### src/rtl/calc_arbiter.sv
// Purpose  : two-requester round-robin arbiter sharing one calc accumulator; bursts lock the owner.
// Latency  : 4 cycles per op minimum (grant, strobe, capture, response); IDLE adds a bubble after a last beat.
// Backpress: req_ready is offered to one requester at a time; the response is held until rsp_ready[owner].
//
// Ports
//   clk, btnac_n                 clock and synchronous active-low reset (also clears the calc)
//   req_valid/ready/op/data/     per-requester request channel, bit/field 0 = A, 1 = B;
//   req_clr/req_last             clr requests an accumulator clear, last=0 keeps the lock
//   rsp_valid/ready, rsp_data    per-requester response channel carrying the post-op accumulator
//   calc_btnc/btnac/btnl/r/d/sw  drive side of the calc datapath; calc_led is its accumulator
//   owner, busy, timeout_err     last granted requester, FSM not idle, forced lock release pulse
module calc_arbiter #(
    parameter int DATA_W       = 16,
    parameter int LOCK_TIMEOUT = 16
) (
    input  logic                  clk,
    input  logic                  btnac_n,
    input  logic [1:0]            req_valid,
    output logic [1:0]            req_ready,
    input  logic [5:0]            req_op,
    input  logic [2*DATA_W-1:0]   req_data,
    input  logic [1:0]            req_clr,
    input  logic [1:0]            req_last,
    output logic [1:0]            rsp_valid,
    input  logic [1:0]            rsp_ready,
    output logic [DATA_W-1:0]     rsp_data,
    output logic                  calc_btnc,
    output logic                  calc_btnac,
    output logic                  calc_btnl,
    output logic                  calc_btnr,
    output logic                  calc_btnd,
    output logic [DATA_W-1:0]     calc_sw,
    input  logic [DATA_W-1:0]     calc_led,
    output logic                  owner,
    output logic                  busy,
    output logic                  timeout_err
);

    localparam logic [2:0] S_IDLE  = 3'd0;
    localparam logic [2:0] S_ISSUE = 3'd1;
    localparam logic [2:0] S_CAPT  = 3'd2;
    localparam logic [2:0] S_RESP  = 3'd3;
    localparam logic [2:0] S_HOLD  = 3'd4;

    // Timer wide enough to reach LOCK_TIMEOUT-1; a zero timeout never compares.
    localparam int             TW   = (LOCK_TIMEOUT > 1) ? $clog2(LOCK_TIMEOUT) : 1;
    localparam logic [TW-1:0]  TMAX = TW'(LOCK_TIMEOUT - 1);

    typedef struct packed {
        logic [2:0]        op;
        logic [DATA_W-1:0] data;
        logic              clr;
        logic              last;
    } req_t;

    logic [2:0]    state;
    req_t          lat_q;      // request currently driving the calc
    req_t          sel_req;    // request of the requester being granted this cycle
    logic          grant_vld;
    logic          grant_sel;
    logic          pref;       // requester that wins when both are valid in IDLE
    logic [TW-1:0] hold_tmr;
    logic          hold_expire;

    // Grant selection. In IDLE a lone requester wins; a tie goes to pref,
    // which always points away from the last winner (A out of reset).
    // In HOLD only the lock owner may be accepted.
    always_comb begin
        grant_vld = 1'b0;
        grant_sel = 1'b0;
        req_ready = 2'b00;
        if (btnac_n) begin
            case (state)
                S_IDLE: begin
                    if (req_valid == 2'b11) begin
                        grant_vld = 1'b1;
                        grant_sel = pref;
                    end else if (req_valid[0]) begin
                        grant_vld = 1'b1;
                        grant_sel = 1'b0;
                    end else if (req_valid[1]) begin
                        grant_vld = 1'b1;
                        grant_sel = 1'b1;
                    end
                    if (grant_vld) begin
                        req_ready[grant_sel] = 1'b1;
                    end
                end
                S_HOLD: begin
                    req_ready[owner] = 1'b1;
                    grant_vld        = req_valid[owner];
                    grant_sel        = owner;
                end
                default: begin
                    grant_vld = 1'b0;
                end
            endcase
        end
    end

    always_comb begin
        if (grant_sel) begin
            sel_req.op   = req_op[5:3];
            sel_req.data = req_data[2*DATA_W-1:DATA_W];
            sel_req.clr  = req_clr[1];
            sel_req.last = req_last[1];
        end else begin
            sel_req.op   = req_op[2:0];
            sel_req.data = req_data[DATA_W-1:0];
            sel_req.clr  = req_clr[0];
            sel_req.last = req_last[0];
        end
    end

    assign hold_expire = (LOCK_TIMEOUT != 0) && (hold_tmr == TMAX);

    always_ff @(posedge clk) begin
        if (!btnac_n) begin
            state       <= S_IDLE;
            lat_q       <= '0;
            owner       <= 1'b0;
            pref        <= 1'b0;
            rsp_data    <= '0;
            hold_tmr    <= '0;
            timeout_err <= 1'b0;
        end else begin
            timeout_err <= 1'b0;
            case (state)
                S_IDLE: begin
                    if (grant_vld) begin
                        lat_q <= sel_req;
                        owner <= grant_sel;
                        pref  <= ~grant_sel;
                        state <= S_ISSUE;
                    end
                end
                S_ISSUE: begin
                    state <= S_CAPT;
                end
                S_CAPT: begin
                    // calc_led reflects the strobe issued one cycle earlier.
                    rsp_data <= calc_led;
                    state    <= S_RESP;
                end
                S_RESP: begin
                    if (rsp_ready[owner]) begin
                        hold_tmr <= '0;
                        state    <= lat_q.last ? S_IDLE : S_HOLD;
                    end
                end
                S_HOLD: begin
                    // A beat arriving on the expiry cycle still continues the burst.
                    if (grant_vld) begin
                        lat_q <= sel_req;
                        state <= S_ISSUE;
                    end else if (hold_expire) begin
                        timeout_err <= 1'b1;
                        pref        <= ~owner;
                        state       <= S_IDLE;
                    end else begin
                        hold_tmr <= hold_tmr + TW'(1);
                    end
                end
                default: begin
                    state <= S_IDLE;
                end
            endcase
        end
    end

    always_comb begin
        rsp_valid = 2'b00;
        if (state == S_RESP) begin
            rsp_valid[owner] = 1'b1;
        end
    end

    assign calc_btnc  = btnac_n && (state == S_ISSUE) && !lat_q.clr;
    assign calc_btnac = !btnac_n || ((state == S_ISSUE) && lat_q.clr);
    assign calc_btnl  = lat_q.op[2];
    assign calc_btnr  = lat_q.op[1];
    assign calc_btnd  = lat_q.op[0];
    assign calc_sw    = lat_q.data;
    assign busy       = (state != S_IDLE);

endmodule
### config.mk
export PLATFORM = asap7
export DESIGN_NAME = calc_arbiter
export DESIGN_NICKNAME = d
export VERILOG_FILES = /design/src/rtl/calc_arbiter.sv
export SDC_FILE = /design/constraint.sdc
export NUM_CORES = 1
export LEC_CHECK = 0
export BUFFER_PORTS_ARGS = -buffer_cell BUFx2_ASAP7_75t_R
export CAP_MARGIN = 30
export CELL_PAD_IN_SITES_DETAIL_PLACEMENT = 1
export CELL_PAD_IN_SITES_GLOBAL_PLACEMENT = 1
export CORE_MARGIN = 1
export CORE_UTILIZATION = 38
export CORNER = TC
export DETAILED_ROUTE_END_ITERATION = 12
export GPL_ROUTABILITY_DRIVEN = 0
export MAX_ROUTING_LAYER = M5
export PLACE_DENSITY_LB_ADDON = 0.08
export SLEW_MARGIN = 20
export SYNTH_ARGS = -nofsm -noshare
export SYNTH_HDL_FRONTEND = slang
export SYNTH_SLANG_ARGS = --single-unit
### constraint.sdc
# times in ps, capacitances in fF
create_clock -name clk -period 320 [get_ports clk]
set_clock_uncertainty 15 [all_clocks]
set_input_delay 16 -clock clk [delete_from_list [all_inputs] [get_ports clk]]
set_output_delay 16 -clock clk [all_outputs]
set_load 5 [all_outputs]
; ---- Yosys cells after proc, flatten, opt, wreduce, memory -nomap -nowiden
; Cells that the tools add are included.
[word_totals]
output_inout_bits = 44
elab_cells = 91
regBits = 47
[classes]
eq_ne = 12
n_addsub = 1
reduce_logical = 19
mux = 41
magnitude_cmp = 4
n_bitwise = 4
[op_table]
columns = op, count
row1 = two-way mux 1 bit, 21
row2 = two-way mux 21 bit, 1
row3 = two-way mux 3 bit, 5
row4 = one-hot mux 3 bit (5 select lines), 1
row5 = two-way mux 4 bit, 3
row6 = "inequality test 2 bit, second input constant", 5
row7 = one-hot mux 4 bit (2 select lines), 1
row8 = AND reduction 4 bit, 2
row9 = "== test 3 x 2 -> 1 bit, second input constant", 2
row10 = two-way mux 2 bit, 3
row11 = one-hot mux 1 bit (2 select lines), 3
row12 = logical AND 1 bit, 5
row13 = "adder 4 x 1 -> 4 bit, second input constant", 1
row14 = "== test 4 bit, second input constant", 1
row15 = "less-than comparator 1 x 2 -> 1 bit, second input constant", 2
row16 = NOT 1 bit, 4
row17 = one-hot mux 2 bit (2 select lines), 1
row18 = AND reduction 2 bit, 2
row19 = nonzero test 2 bit, 2
row20 = "== test 3 x 1 -> 1 bit, second input constant", 1
row21 = "== test 3 bit, second input constant", 1
row22 = zero test 3 bit, 1
row23 = "inequality test 3 bit, second input constant", 1
row24 = AND reduction 3 bit, 1
row25 = 8 further kinds, 11

; ---- Longest topological paths before layout
; Gate-level depths: netlist of run 1.
[depth]
ltp_word = 12
depth_mapped = 7
mapped_depth_nobuf = 5

; ---- Worst setup path after synthesis of run 1
; No wires, ideal clock.
[synth_path]
path_type = reg-to-reg
start = reg owner
end = reg lat_q (netlist bit calc_btnd)
period_less_slack_ps = 281.7
path_buffers = 1
path_stages_with_launch = 7
arrival_time_ps = 246.5
setup_time_ps = 20.2
setup_slack_ps = 38.3
cell_sequence = DFFHQNx1 INVx2 AND4x2 BUFx2 OA21x2 AO221x1 OA211x2
[synth_between]
elab_chain_len = 5
elab_cells_between_ends = 8
cone_classes = mux (7) / reduce/logical (1)
[synth_lines]
columns = element, line
row1 = "start, declared", 34  ; output logic owner,
row2 = "start signal, assigned", 132  ; owner <= grant_sel;
row3 = two-way mux 1 bit (implied by the code) (2 in a row), 91  ; grant_vld = req_valid[owner];
row4 = one-hot mux 1 bit (2 select lines), 73  ; case (state)
row5 = two-way mux 1 bit, 72  ; if (btnac_n) begin
row6 = AND reduction 2 bit (no line), -
row7 = "end signal, assigned", 131  ; lat_q <= sel_req;
row8 = "end signal, assigned", 154  ; lat_q <= sel_req;
row9 = "end, declared", 57  ; req_t lat_q;
; Parallel ways exist; a longest one is shown, timed or not. The select of a mux whose other input is x is not followed.
; A chain may end at the register's enable or synchronous reset.

; ---- Final worst setup path of run 1
[layout_path]
start = reg state[1]
end = reg lat_q (netlist bit calc_sw[1])
[layout_between]
elab_chain_len = 4
elab_cells_between_ends = 9
cone_classes = eq/ne (1) / mux (5) / reduce/logical (3)
[layout_lines]
columns = element, line
row1 = "start, declared", 56  ; logic [2:0] state;
row2 = "start signal, assigned", 148  ; state <= lat_q.last ? S_IDLE : S_HOLD;
row3 = == test 3 bit or zero test 3 bit (tied branches), "73, 128"
row4 = one-hot mux 1 bit (2 select lines), 73
row5 = two-way mux 1 bit, 72
row6 = two-way mux 21 bit or AND reduction 2 bit (tied branches), -
; Parallel ways exist; a longest one is shown, timed or not.

==> reports/summary.txt, run 1 <==
outcome -> finished, final reports clean
first-pass GRT wire length -> 1600 µm
FF-to-FF Start -> state[1]
synthesized area per cell -> 0.124 µm²
power density over the cells -> 11600 nW/µm²
critical path fanouts, max -> 11
max-cap viol count -> 0
ratio of cells with drive above 1 in the final layout -> 59.1%
Port Buffers -> 107
worst vdd ir -> 0.00367 V
final period utilization -> 97.9%
hold path startpoint -> req_data[29]
die width -> 11.9 µm
Hold Path Depth -> 4
1st-iter DRT viols -> 107
Seq. cell area -> 13.7 µm²
Syn Std Cell Area -> 37.3 µm²
share of flip-flops with an asynchronous set or reset -> 0%
# setup viols final -> 0
clk slew on worst S/H paths -> 49 ps
fmax -> 3.19 GHz
pin count of the biggest net entering global routing -> 34
Slew Limit Fails -> 0
Placeable Area -> 96.1 µm²
final hold slack -> 3.32 ps
# fillers -> 731
Startpoint Class -> flip-flop
Critical Path AT -> 358 ps
R2R cell count -> 7
IO Pins -> 108
TritonCTS clock tree -> built
Yosys Warn Count -> 1
fin crit period -> 313 ps
router iterations before antenna repair -> 4
Tightest Hold Check Type -> input pin to flip-flop
Setup CP Type -> flip-flop to flip-flop
total power -> 0.581 mW
synthesized net count -> 366
DRT antenna net count -> 0
Row Count -> 36
Diodes inserted -> 0
die area -> 142 µm²
via count -> 3312
FF-to-FF setup slack -> 7 ps
Die Y-Extent -> 11.9 µm
Vias/cell -> 6.47
GR Overflow Total -> 0
Placement Setup Slack -> 20.2 ps
P_leak -> 47.2 nW
TritonCTS Buffers -> 5
final worst setup slack -> 6.58 ps
per-cell routed wire length -> 2.00 µm
setup TNS -> 0 ps
Clk Latency, worst-skew pair -> 59 ps
worst reg2reg endpoint -> calc_sw[1]
CP Data Required Time -> 365 ps
DP HPWL -> 698 µm
Sink Count -> 47
clk root buf -> BUFx2
Final Hold Violating Endpoints -> 0
Final #Nets -> 503
# DRC -> 0
Rel. slew slack -> 67.9%
sequential share of the synthesized area -> 36.7%
vias in the first global route -> 3418
synth unique cells -> 29
footprint of the multi-input gates -> 18.2 µm²
overall fraction of global-route tracks in use -> 11.6%
Worst Hold End -> calc_sw[13]
Mapped Cells -> 302
initial core utilization -> 38.9%
Slew @ Worst Pin -> 103 ps
maximum clock path buffer count -> 2
H-tree depth -> 2
area growth from synthesis to layout -> 34.3%
ys flop type -> DFFHQNx1
#FFs+latches synth -> 47
crit path capture type -> flip-flop
WL final -> 1030 µm
## worst max-delay path by stage
stage | start | end | slack, ps
final | state[1] | calc_sw[1] | 7
after global routing | state[1] | req_ready[1] | -2
after CTS | state[1] | req_ready[1] | 0.4
after detailed placement | state[1] | hold_tmr[2] | 20
after global placement | state[1] | calc_sw[12] | 25
after floorplan | owner | calc_btnd | 38
## cell type report
type | count | area share [%]
Timing Repair Buffer | 169 | 25.6
Tap cell | 72 | 4.19
Inverter | 53 | 4.71
Sequential cell | 47 | 27.3
Clock buffer | 6 | 1.60
Clock inverter | 2 | 0.291
Multi-Input combinational cell | 163 | 36.3
## layout by cell type (no fill, tap or decap), drive strengths merged
cell type | Yosys | layout
OR2 | 2 | 2
AOI21 | 1 | 1
BUF | 40 | 175
OA211 | 39 | 39
AND2 | 6 | 6
NAND2 | 7 | 7
AO222 | 1 | 1
AO21 | 4 | 4
OR4 | 1 | 1
NOR2 | 7 | 8
AND4 | 7 | 7
AOI211 | 2 | 2
INV | 53 | 55
AO32 | 4 | 4
AND3 | 7 | 7
AO22 | 3 | 3
OAI21 | 2 | 2
AO221 | 22 | 22
OR3 | 20 | 20
OA21 | 26 | 26
DFFHQN | 47 | 47
NOR3 | 1 | 1
## state kept, by name (all words and copies together), names as in the netlist
register,cells
calc_btnd,1
calc_btnl,1
calc_btnr,1
calc_sw,16
hold_tmr,4
lat_q,2
owner,1
pref,1
rsp_data,16
state,3
timeout_err,1
## critical path, stage by stage, from the launching register on
cell      delay, ps
DFFHQNx1         70
BUFx3            25
AND3x4           31
AND4x2           43
BUFx3            22
NOR2x1           31
AO221x1          39
OA211x2          35
## kinds of logic (layout without fill, tap and decap cells)
logic type / after synthesis / count (layout) / share of synthesized area, %
buf+inv: 93 / 230 / 14.8
flops: 47 / 47 / 36.7
compound gates: 104 / 104 / 33.5
simple gates: 58 / 59 / 15.0
## cell usage after synthesis, types with 2 or more instances
cell type   n  share of area (%)
AND2x2      6                1.4
AND3x1      5                1.2
AND3x4      2                1.1
AND4x1      5                1.4
AND4x2      2               0.63
AO21x1      4               0.94
AO221x1    22                8.6
AO22x1      3                1.1
AO32x1      4                1.3
AOI211x1    2               0.94
BUFx2      34                6.6
BUFx3       2               0.47
BUFx6f      3                1.2
DFFHQNx1   47                 37
INVx1      52                6.1
NAND2x1     7                1.6
NOR2x1      6                1.4
OA211x2    39                 12
OA21x2     26                7.1
OAI21x1     2               0.63
OR2x2       2               0.47
OR3x1      20                4.7
## metal layers
metal	track usage (%)	wire length (µm)	up-vias
M1	-	-	1334
M2	18.9	390	1734
M3	18.2	483	176
M4	2.83	84	68
M5	3.38	68	0
M6	-	0	0
M7	-	0	-
## what timing repair did
action | CTS | global route
hold buffers | 44 | 0
pin swaps | 2 | 1
gates cloned | 1 | 0
endpoints found under the setup margin | 4 | 24
resized for setup | 3 | 8
setup buffers | 5 | 1
hold endpoints to repair | 43 | 0
## power by group
part           total [mW]  internal [mW]  switching (mW)  leakage [nW]
clock               0.111         0.0496          0.0616          1.21
sequential          0.227          0.217         0.00951          10.5
combinational       0.243          0.108           0.135          35.5
## per-stage QoR
stage          instances  area [µm²]  util [%]
2_1_floorplan        302        37.3         -
3_5_place_dp         453        45.1      47.0
3_3_place_gp         453        45.1      47.0
4_1_cts              511        49.9      51.9
6_report             512        50.1      52.2
5_1_grt              512        50.1      52.2
(Power assumes the default switching activity.)
==> run 2: changes to the inputs <==
--- a/config.mk
+++ b/config.mk
@@ -10,8 +10,9 @@
 export CELL_PAD_IN_SITES_DETAIL_PLACEMENT = 1
 export CELL_PAD_IN_SITES_GLOBAL_PLACEMENT = 1
 export CORE_MARGIN = 1
-export CORE_UTILIZATION = 38
+export CORE_UTILIZATION = 39
 export CORNER = TC
+export CTS_BUF_LIST = BUFx2_ASAP7_75t_R
 export DETAILED_ROUTE_END_ITERATION = 12
 export GPL_ROUTABILITY_DRIVEN = 0
 export MAX_ROUTING_LAYER = M5
==> run 2 against run 1 <==
Against the previous run:
- final cell count fell by 0.39%
- global-route usage increased by 0.23 points
- critical path depth decreased by 1
- sequential share of layout area grew 0.31 points
- worst setup slack better by 1.7 ps
- sequential power is essentially flat
- combinational power is 2% lower
- clock power is 26% lower
- core utilization grew 1.8 points
- first-iteration DRC count decreased by 4.7%
- sequential cell count unchanged
- die area decreased by 2.1%
- critical path type unchanged
==> reports/summary.txt, run 2 (synthesized netlist as in run 1, its figures left out) <==
outcome -> finished, final reports clean
power density over the cells -> 11100 nW/µm² (-4.6%)
pin count of the biggest net entering global routing -> 23 (-32%)
max-cap viol count -> 0 (unchanged)
RSZ-0062 raised after global routing -> no
DP HPWL -> 722 µm (+3.3%)
overall fraction of global-route tracks in use -> 11.8% (+0.23 points)
Placeable Area -> 91.9 µm² (-4.4%)
maximum clock path buffer count -> 2 (unchanged)
initial core utilization -> 40.6% (+1.8 points)
Tightest Hold Check Type -> input pin to flip-flop
Setup CP Type -> flip-flop to flip-flop
Port Buffers -> 107 (unchanged)
Sink Count -> 47 (unchanged)
critical path fanouts, max -> 11 (unchanged)
TritonCTS Buffers -> 5 (unchanged)
Final Hold Violating Endpoints -> 0 (unchanged)
# setup viols final -> 0 (unchanged)
Final #Nets -> 503 (unchanged)
DRT antenna net count -> 0 (unchanged)
GR Overflow Total -> 0 (unchanged)
via count -> 3443 (+4.0%)
final period utilization -> 97.4% (-0.54 points)
FF-to-FF setup slack -> 8 ps (+2 ps)
Slew Limit Fails -> 0 (unchanged)
P_leak -> 46.1 nW (-2.5%)
WL final -> 1030 µm (+0.39%)
fin crit period -> 312 ps (-1.72 ps)
per-cell routed wire length -> 2.02 µm (+0.78%)
Row Count -> 35 (-2.8%)
Diodes inserted -> 0 (unchanged)
Clk Latency, worst-skew pair -> 58 ps (about the same)
# fillers -> 709 (-3.0%)
worst vdd ir -> 0.00259 V (-29%)
final hold slack -> 3.11 ps (-0.208 ps)
1st-iter DRT viols -> 102 (-4.7%)
first-pass GRT wire length -> 1630 µm (+2.3%)
# DRC -> 0 (unchanged)
clk slew on worst S/H paths -> 48 ps (about the same)
die width -> 11.8 µm (-1.1%)
Slew @ Worst Pin -> 105 ps (+2.20 ps)
CP Data Required Time -> 365 ps (about the same)
area growth from synthesis to layout -> 32.7%
Critical Path AT -> 357 ps (about the same)
most common cell after layout, fill and taps aside -> BUFx2
Die Y-Extent -> 11.8 µm (-1.1%)
commonest non-fill, non-tap cells in the layout -> BUFx2 (158), INVx1 (51), DFFHQNx1 (47)
fmax -> 3.21 GHz (+0.55%)
vias in the first global route -> 3452 (+0.99%)
H-tree depth -> 2 (unchanged)
die area -> 139 µm² (-2.1%)
ratio of cells with drive above 1 in the final layout -> 58.9% (-0.23 points)
Startpoint Class -> flip-flop
router iterations before antenna repair -> 4 (unchanged)
clk root buf -> BUFx2
Vias/cell -> 6.75 (+4.4%)
IO Pins -> 108 (unchanged)
setup TNS -> 0 ps (unchanged)
Rel. slew slack -> 67.2% (-0.69 points)
crit path capture type -> flip-flop
TritonCTS clock tree -> built
run 2: repair_timing:
item / CTS / global route
pin swaps: 2 / 1
resized for setup: 0 / 2
cloned: 1 / 0
setup endpoints to repair: 1 / 2
hold buffers: 43 / 2
endpoints found under the hold margin: 42 / 2
setup buffers: 2 / 2
run 2: final cells by class:
| cell class | instances | area [µm²] | share of cell area, % |
|---|---|---|---|
| Timing Repair Buffer | 169 | 12.7 | 25.6 |
| Clock buffer | 6 | 0.437 | 0.883 |
| Clock inverter | 2 | 0.146 | 0.294 |
| Tap cell | 70 | 2.04 | 4.12 |
| Multi-Input combinational cell | 163 | 18.2 | 36.7 |
| Inverter | 53 | 2.35 | 4.74 |
| Sequential cell | 47 | 13.7 | 27.7 |
run 2: routing by layer:
layer / GRT usage, % / vias to the layer above / share of wire, % / wire (µm)
M1: - / 1334 / - / -
M2: 20.8 / 1835 / 40 / 416
M3: 17.8 / 215 / 45 / 468
M4: 2.51 / 59 / 8.4 / 87
M5: 3.06 / 0 / 5.6 / 58
M6: - / 0 / 0 / 0
M7: - / - / 0 / 0
run 2: final timing paths:
| path | startpoint | cells past startpoint | end |
|---|---|---|---|
| setup / recovery | state[2] | 6 | calc_sw[14] |
| hold / removal | req_op[3] | 4 | calc_btnd |
| setup reg to reg | state[2] | 6 | calc_sw[14] |
| hold reg to reg | hold_tmr[3] | 2 | hold_tmr[3] |
run 2: critical path, stage by stage (launching register included):
cell and delay (ps):
DFFHQNx1 73, AND3x4 37, AND4x2 41, BUFx3 32, NOR2x1 40, AO221x1 39, OA211x2 35
run 2: per-stage QoR:
step / setup WS [ps] / std cells / instance area (µm²) / util [%] / power [mW]
2_1_floorplan: 38.3 / 302 / 37.3 / - / 0.415
3_3_place_gp: 26.8 / 452 / 45.2 / 49.2 / 0.460
3_5_place_dp: 21.3 / 452 / 45.2 / 49.2 / 0.462
4_1_cts: 0.775 / 506 / 49.2 / 53.6 / 0.549
5_1_grt: 3.37 / 510 / 49.5 / 53.9 / 0.566
6_report: 8.31 / 510 / 49.5 / 53.9 / 0.548
run 2: report_power, final:
part / total (mW) / switching (mW) / internal (mW)
Combinational: 0.239 / 0.133 / 0.105
Sequential: 0.227 / 0.00983 / 0.217
Clock: 0.0822 / 0.0605 / 0.0218
Total: 0.548 / 0.204 / 0.344
==> run 3: changes to the inputs <==
==> config.mk (replaced) <==
export PLATFORM = asap7
export DESIGN_NAME = calc_arbiter
export DESIGN_NICKNAME = d
export VERILOG_FILES = /design/src/rtl/calc_arbiter.sv
export SDC_FILE = /design/constraint.sdc
export NUM_CORES = 1
export LEC_CHECK = 0
export BUFFER_PORTS_ARGS = -buffer_cell BUFx2_ASAP7_75t_R
export CAP_MARGIN = 30
export CORE_ASPECT_RATIO = 1.25
export CORE_MARGIN = 1
export CORE_UTILIZATION = 52
export CORNER = TC
export CTS_BUF_LIST = BUFx2_ASAP7_75t_R
export DETAILED_ROUTE_END_ITERATION = 12
export GPL_ROUTABILITY_DRIVEN = 0
export MAX_ROUTING_LAYER = M5
export PLACE_DENSITY_LB_ADDON = 0.08
export SLEW_MARGIN = 10
export SYNTH_ARGS = -nofsm -noshare
export SYNTH_HDL_FRONTEND = slang
export SYNTH_SLANG_ARGS = --single-unit
==> run 3 against run 2 <==
Against the previous run:
- routed wire length down 13%
- worst hold slack worse by 0.61 ps
- count of clock-buffer cells in the layout down 1
- maximum frequency down 0.54%
- global-route usage up 0.95 points
- critical path type unchanged
==> reports/summary.txt, run 3 (synthesized netlist as in run 1, its figures left out) <==
final period utilization -> 97.9% (+0.53 points)
Port Buffers -> 107 (unchanged)
RSZ-0062 raised after global routing -> no
area growth from synthesis to layout -> 34.4%
per-cell routed wire length -> 1.73 µm (-14%)
final hold slack -> 2.50 ps (-0.611 ps)
vias in the first global route -> 3192 (-7.5%)
DRT antenna net count -> 0 (unchanged)
Final Hold Violating Endpoints -> 0 (unchanged)
clk root buf -> BUFx2
final worst setup slack -> 6.61 ps (-1.70 ps)
Tightest Hold Check Type -> input pin to flip-flop
GR Overflow Total -> 0 (unchanged)
1st-iter DRT viols -> 105 (+2.9%)
power density over the cells -> 10900 nW/µm² (-1.2%)
Diodes inserted -> 0 (unchanged)
most common cell after layout, fill and taps aside -> BUFx2
Slew @ Worst Pin -> 101 ps (-4.29 ps)
initial core utilization -> 54.2% (+14 points)
router iterations before antenna repair -> 4 (unchanged)
fmax -> 3.19 GHz (-0.54%)
DRT M2 WL -> 319 µm (-23%)
DP HPWL -> 617 µm (-14%)
Vias/cell -> 6.56 (-2.8%)
P_leak -> 47.3 nW (+2.7%)
fin crit period -> 313 ps (+1.70 ps)
critical path fanouts, max -> 20 (+9)
WL M4 -> 94 µm (+8.0%)
crit path capture type -> flip-flop
clk slew on worst S/H paths -> 46 ps (-2 ps)
H-tree depth -> 2 (unchanged)
commonest non-fill, non-tap cells in the layout -> BUFx2 (166), INVx1 (52), DFFHQNx1 (47)
Slew Limit Fails -> 0 (unchanged)
# fillers -> 409 (-42%)
CP Data Required Time -> 351 ps (-14 ps)
WL final -> 896 µm (-13%)
ratio of cells with drive above 1 in the final layout -> 59.5% (+0.60 points)
Final #Nets -> 512 (+1.8%)
die area -> 110 µm² (-21%)
Die Y-Extent -> 11.5 µm (-2.6%)
TritonCTS clock tree -> built
outcome -> finished, final reports clean
max-cap viol count -> 0 (unchanged)
Clk Latency, worst-skew pair -> 57 ps (about the same)
setup TNS -> 0 ps (unchanged)
# DRC -> 0 (unchanged)
Placeable Area -> 68.9 µm² (-25%)
IO Pins -> 108 (unchanged)
Placement Setup Slack -> 19.3 ps (-2.03 ps)
Finished Layout Cells -> 517 (+1.4%)
Critical Path AT -> 345 ps (-12 ps)
Setup CP Type -> flip-flop to flip-flop
via count -> 3391 (-1.5%)
maximum clock path buffer count -> 2 (unchanged)
worst vdd ir -> 0.00295 V (+14%)
dpl cells -> 449 (-0.66%)
die width -> 9.58 µm (-19%)
# setup viols final -> 0 (unchanged)
M3 Wirelength -> 425 µm (-9.2%)
Startpoint Class -> flip-flop
pin count of the biggest net entering global routing -> 38 (+65%)
first-pass GRT wire length -> 1420 µm (-13%)
Final Util -> 72.8% (+19 points)
Sink Count -> 47 (unchanged)
Row Count -> 34 (-2.9%)
TritonCTS Buffers -> 5 (unchanged)
Rel. slew slack -> 68.5% (+1.3 points)
overall fraction of global-route tracks in use -> 12.7% (+0.95 points)
## run 3: cell count changes in the layout (fill, tap and decap cells not counted), sizes merged
| cell | previous run | this run |
|---|---|---|
| INV | 55 | 56 |
| BUF | 175 | 183 |
## run 3: final timing paths
path | slack (ps) | start | cells past startpoint | end
setup / recovery | 7 | state[1] | 7 | calc_sw[10]
hold / removal | 2 | req_valid[1] | 4 | owner
setup reg to reg | 7 | state[1] | 7 | calc_sw[10]
hold reg to reg | 58 | hold_tmr[3] | 2 | hold_tmr[3]
## run 3: what timing repair did
action / CTS / global route
setup endpoints to repair: 3 / 3
setup buffers: 1 / 3
hold buffers: 55 / 0
endpoints found under the hold margin: 41 / 0
pin swaps: 2 / 2
resized for setup: 2 / 4
gates cloned: 1 / 0
## run 3: layout make-up
class | count | area, µm² | area share (%)
Clock inverter | 3 | 0.233 | 0.465
Clock buffer | 5 | 0.365 | 0.727
Sequential cell | 47 | 13.7 | 27.3
Inverter | 53 | 2.33 | 4.65
Timing Repair Buffer | 178 | 13.4 | 26.6
Multi-Input combinational cell | 163 | 18.2 | 36.2
Tap cell | 68 | 1.98 | 3.95
## run 3: metal layers
metal,vias up,share of wire (%),GRT usage (%)
M7,-,0,-
M6,0,0,-
M5,0,6.4,4.32
M4,62,10,2.94
M3,274,47,19.1
M2,1703,36,21.4
M1,1352,-,-
## run 3: power by group
part	leakage (nW)	internal, mW	switching [mW]
registers	10.5	0.217	0.0101
logic	36.2	0.109	0.133
clock network	0.597	0.0200	0.0593
total	47.3	0.346	0.202
## run 3: through the flow
stage / total power, mW / instance area, µm²
2_1_floorplan: 0.415 / 37.3
3_3_place_gp: 0.457 / 45.0
3_5_place_dp: 0.457 / 45.0
4_1_cts: 0.547 / 49.8
5_1_grt: 0.564 / 50.2
6_report: 0.548 / 50.2
## run 3: critical path, cell delays in order (launching register included)
cell and delay, ps:
DFFHQNx1 71, AND3x4 35, AND4x2 49, BUFx4f 37, OA21x2 28, AO221x1 19, OA211x2 27, BUFx2 18
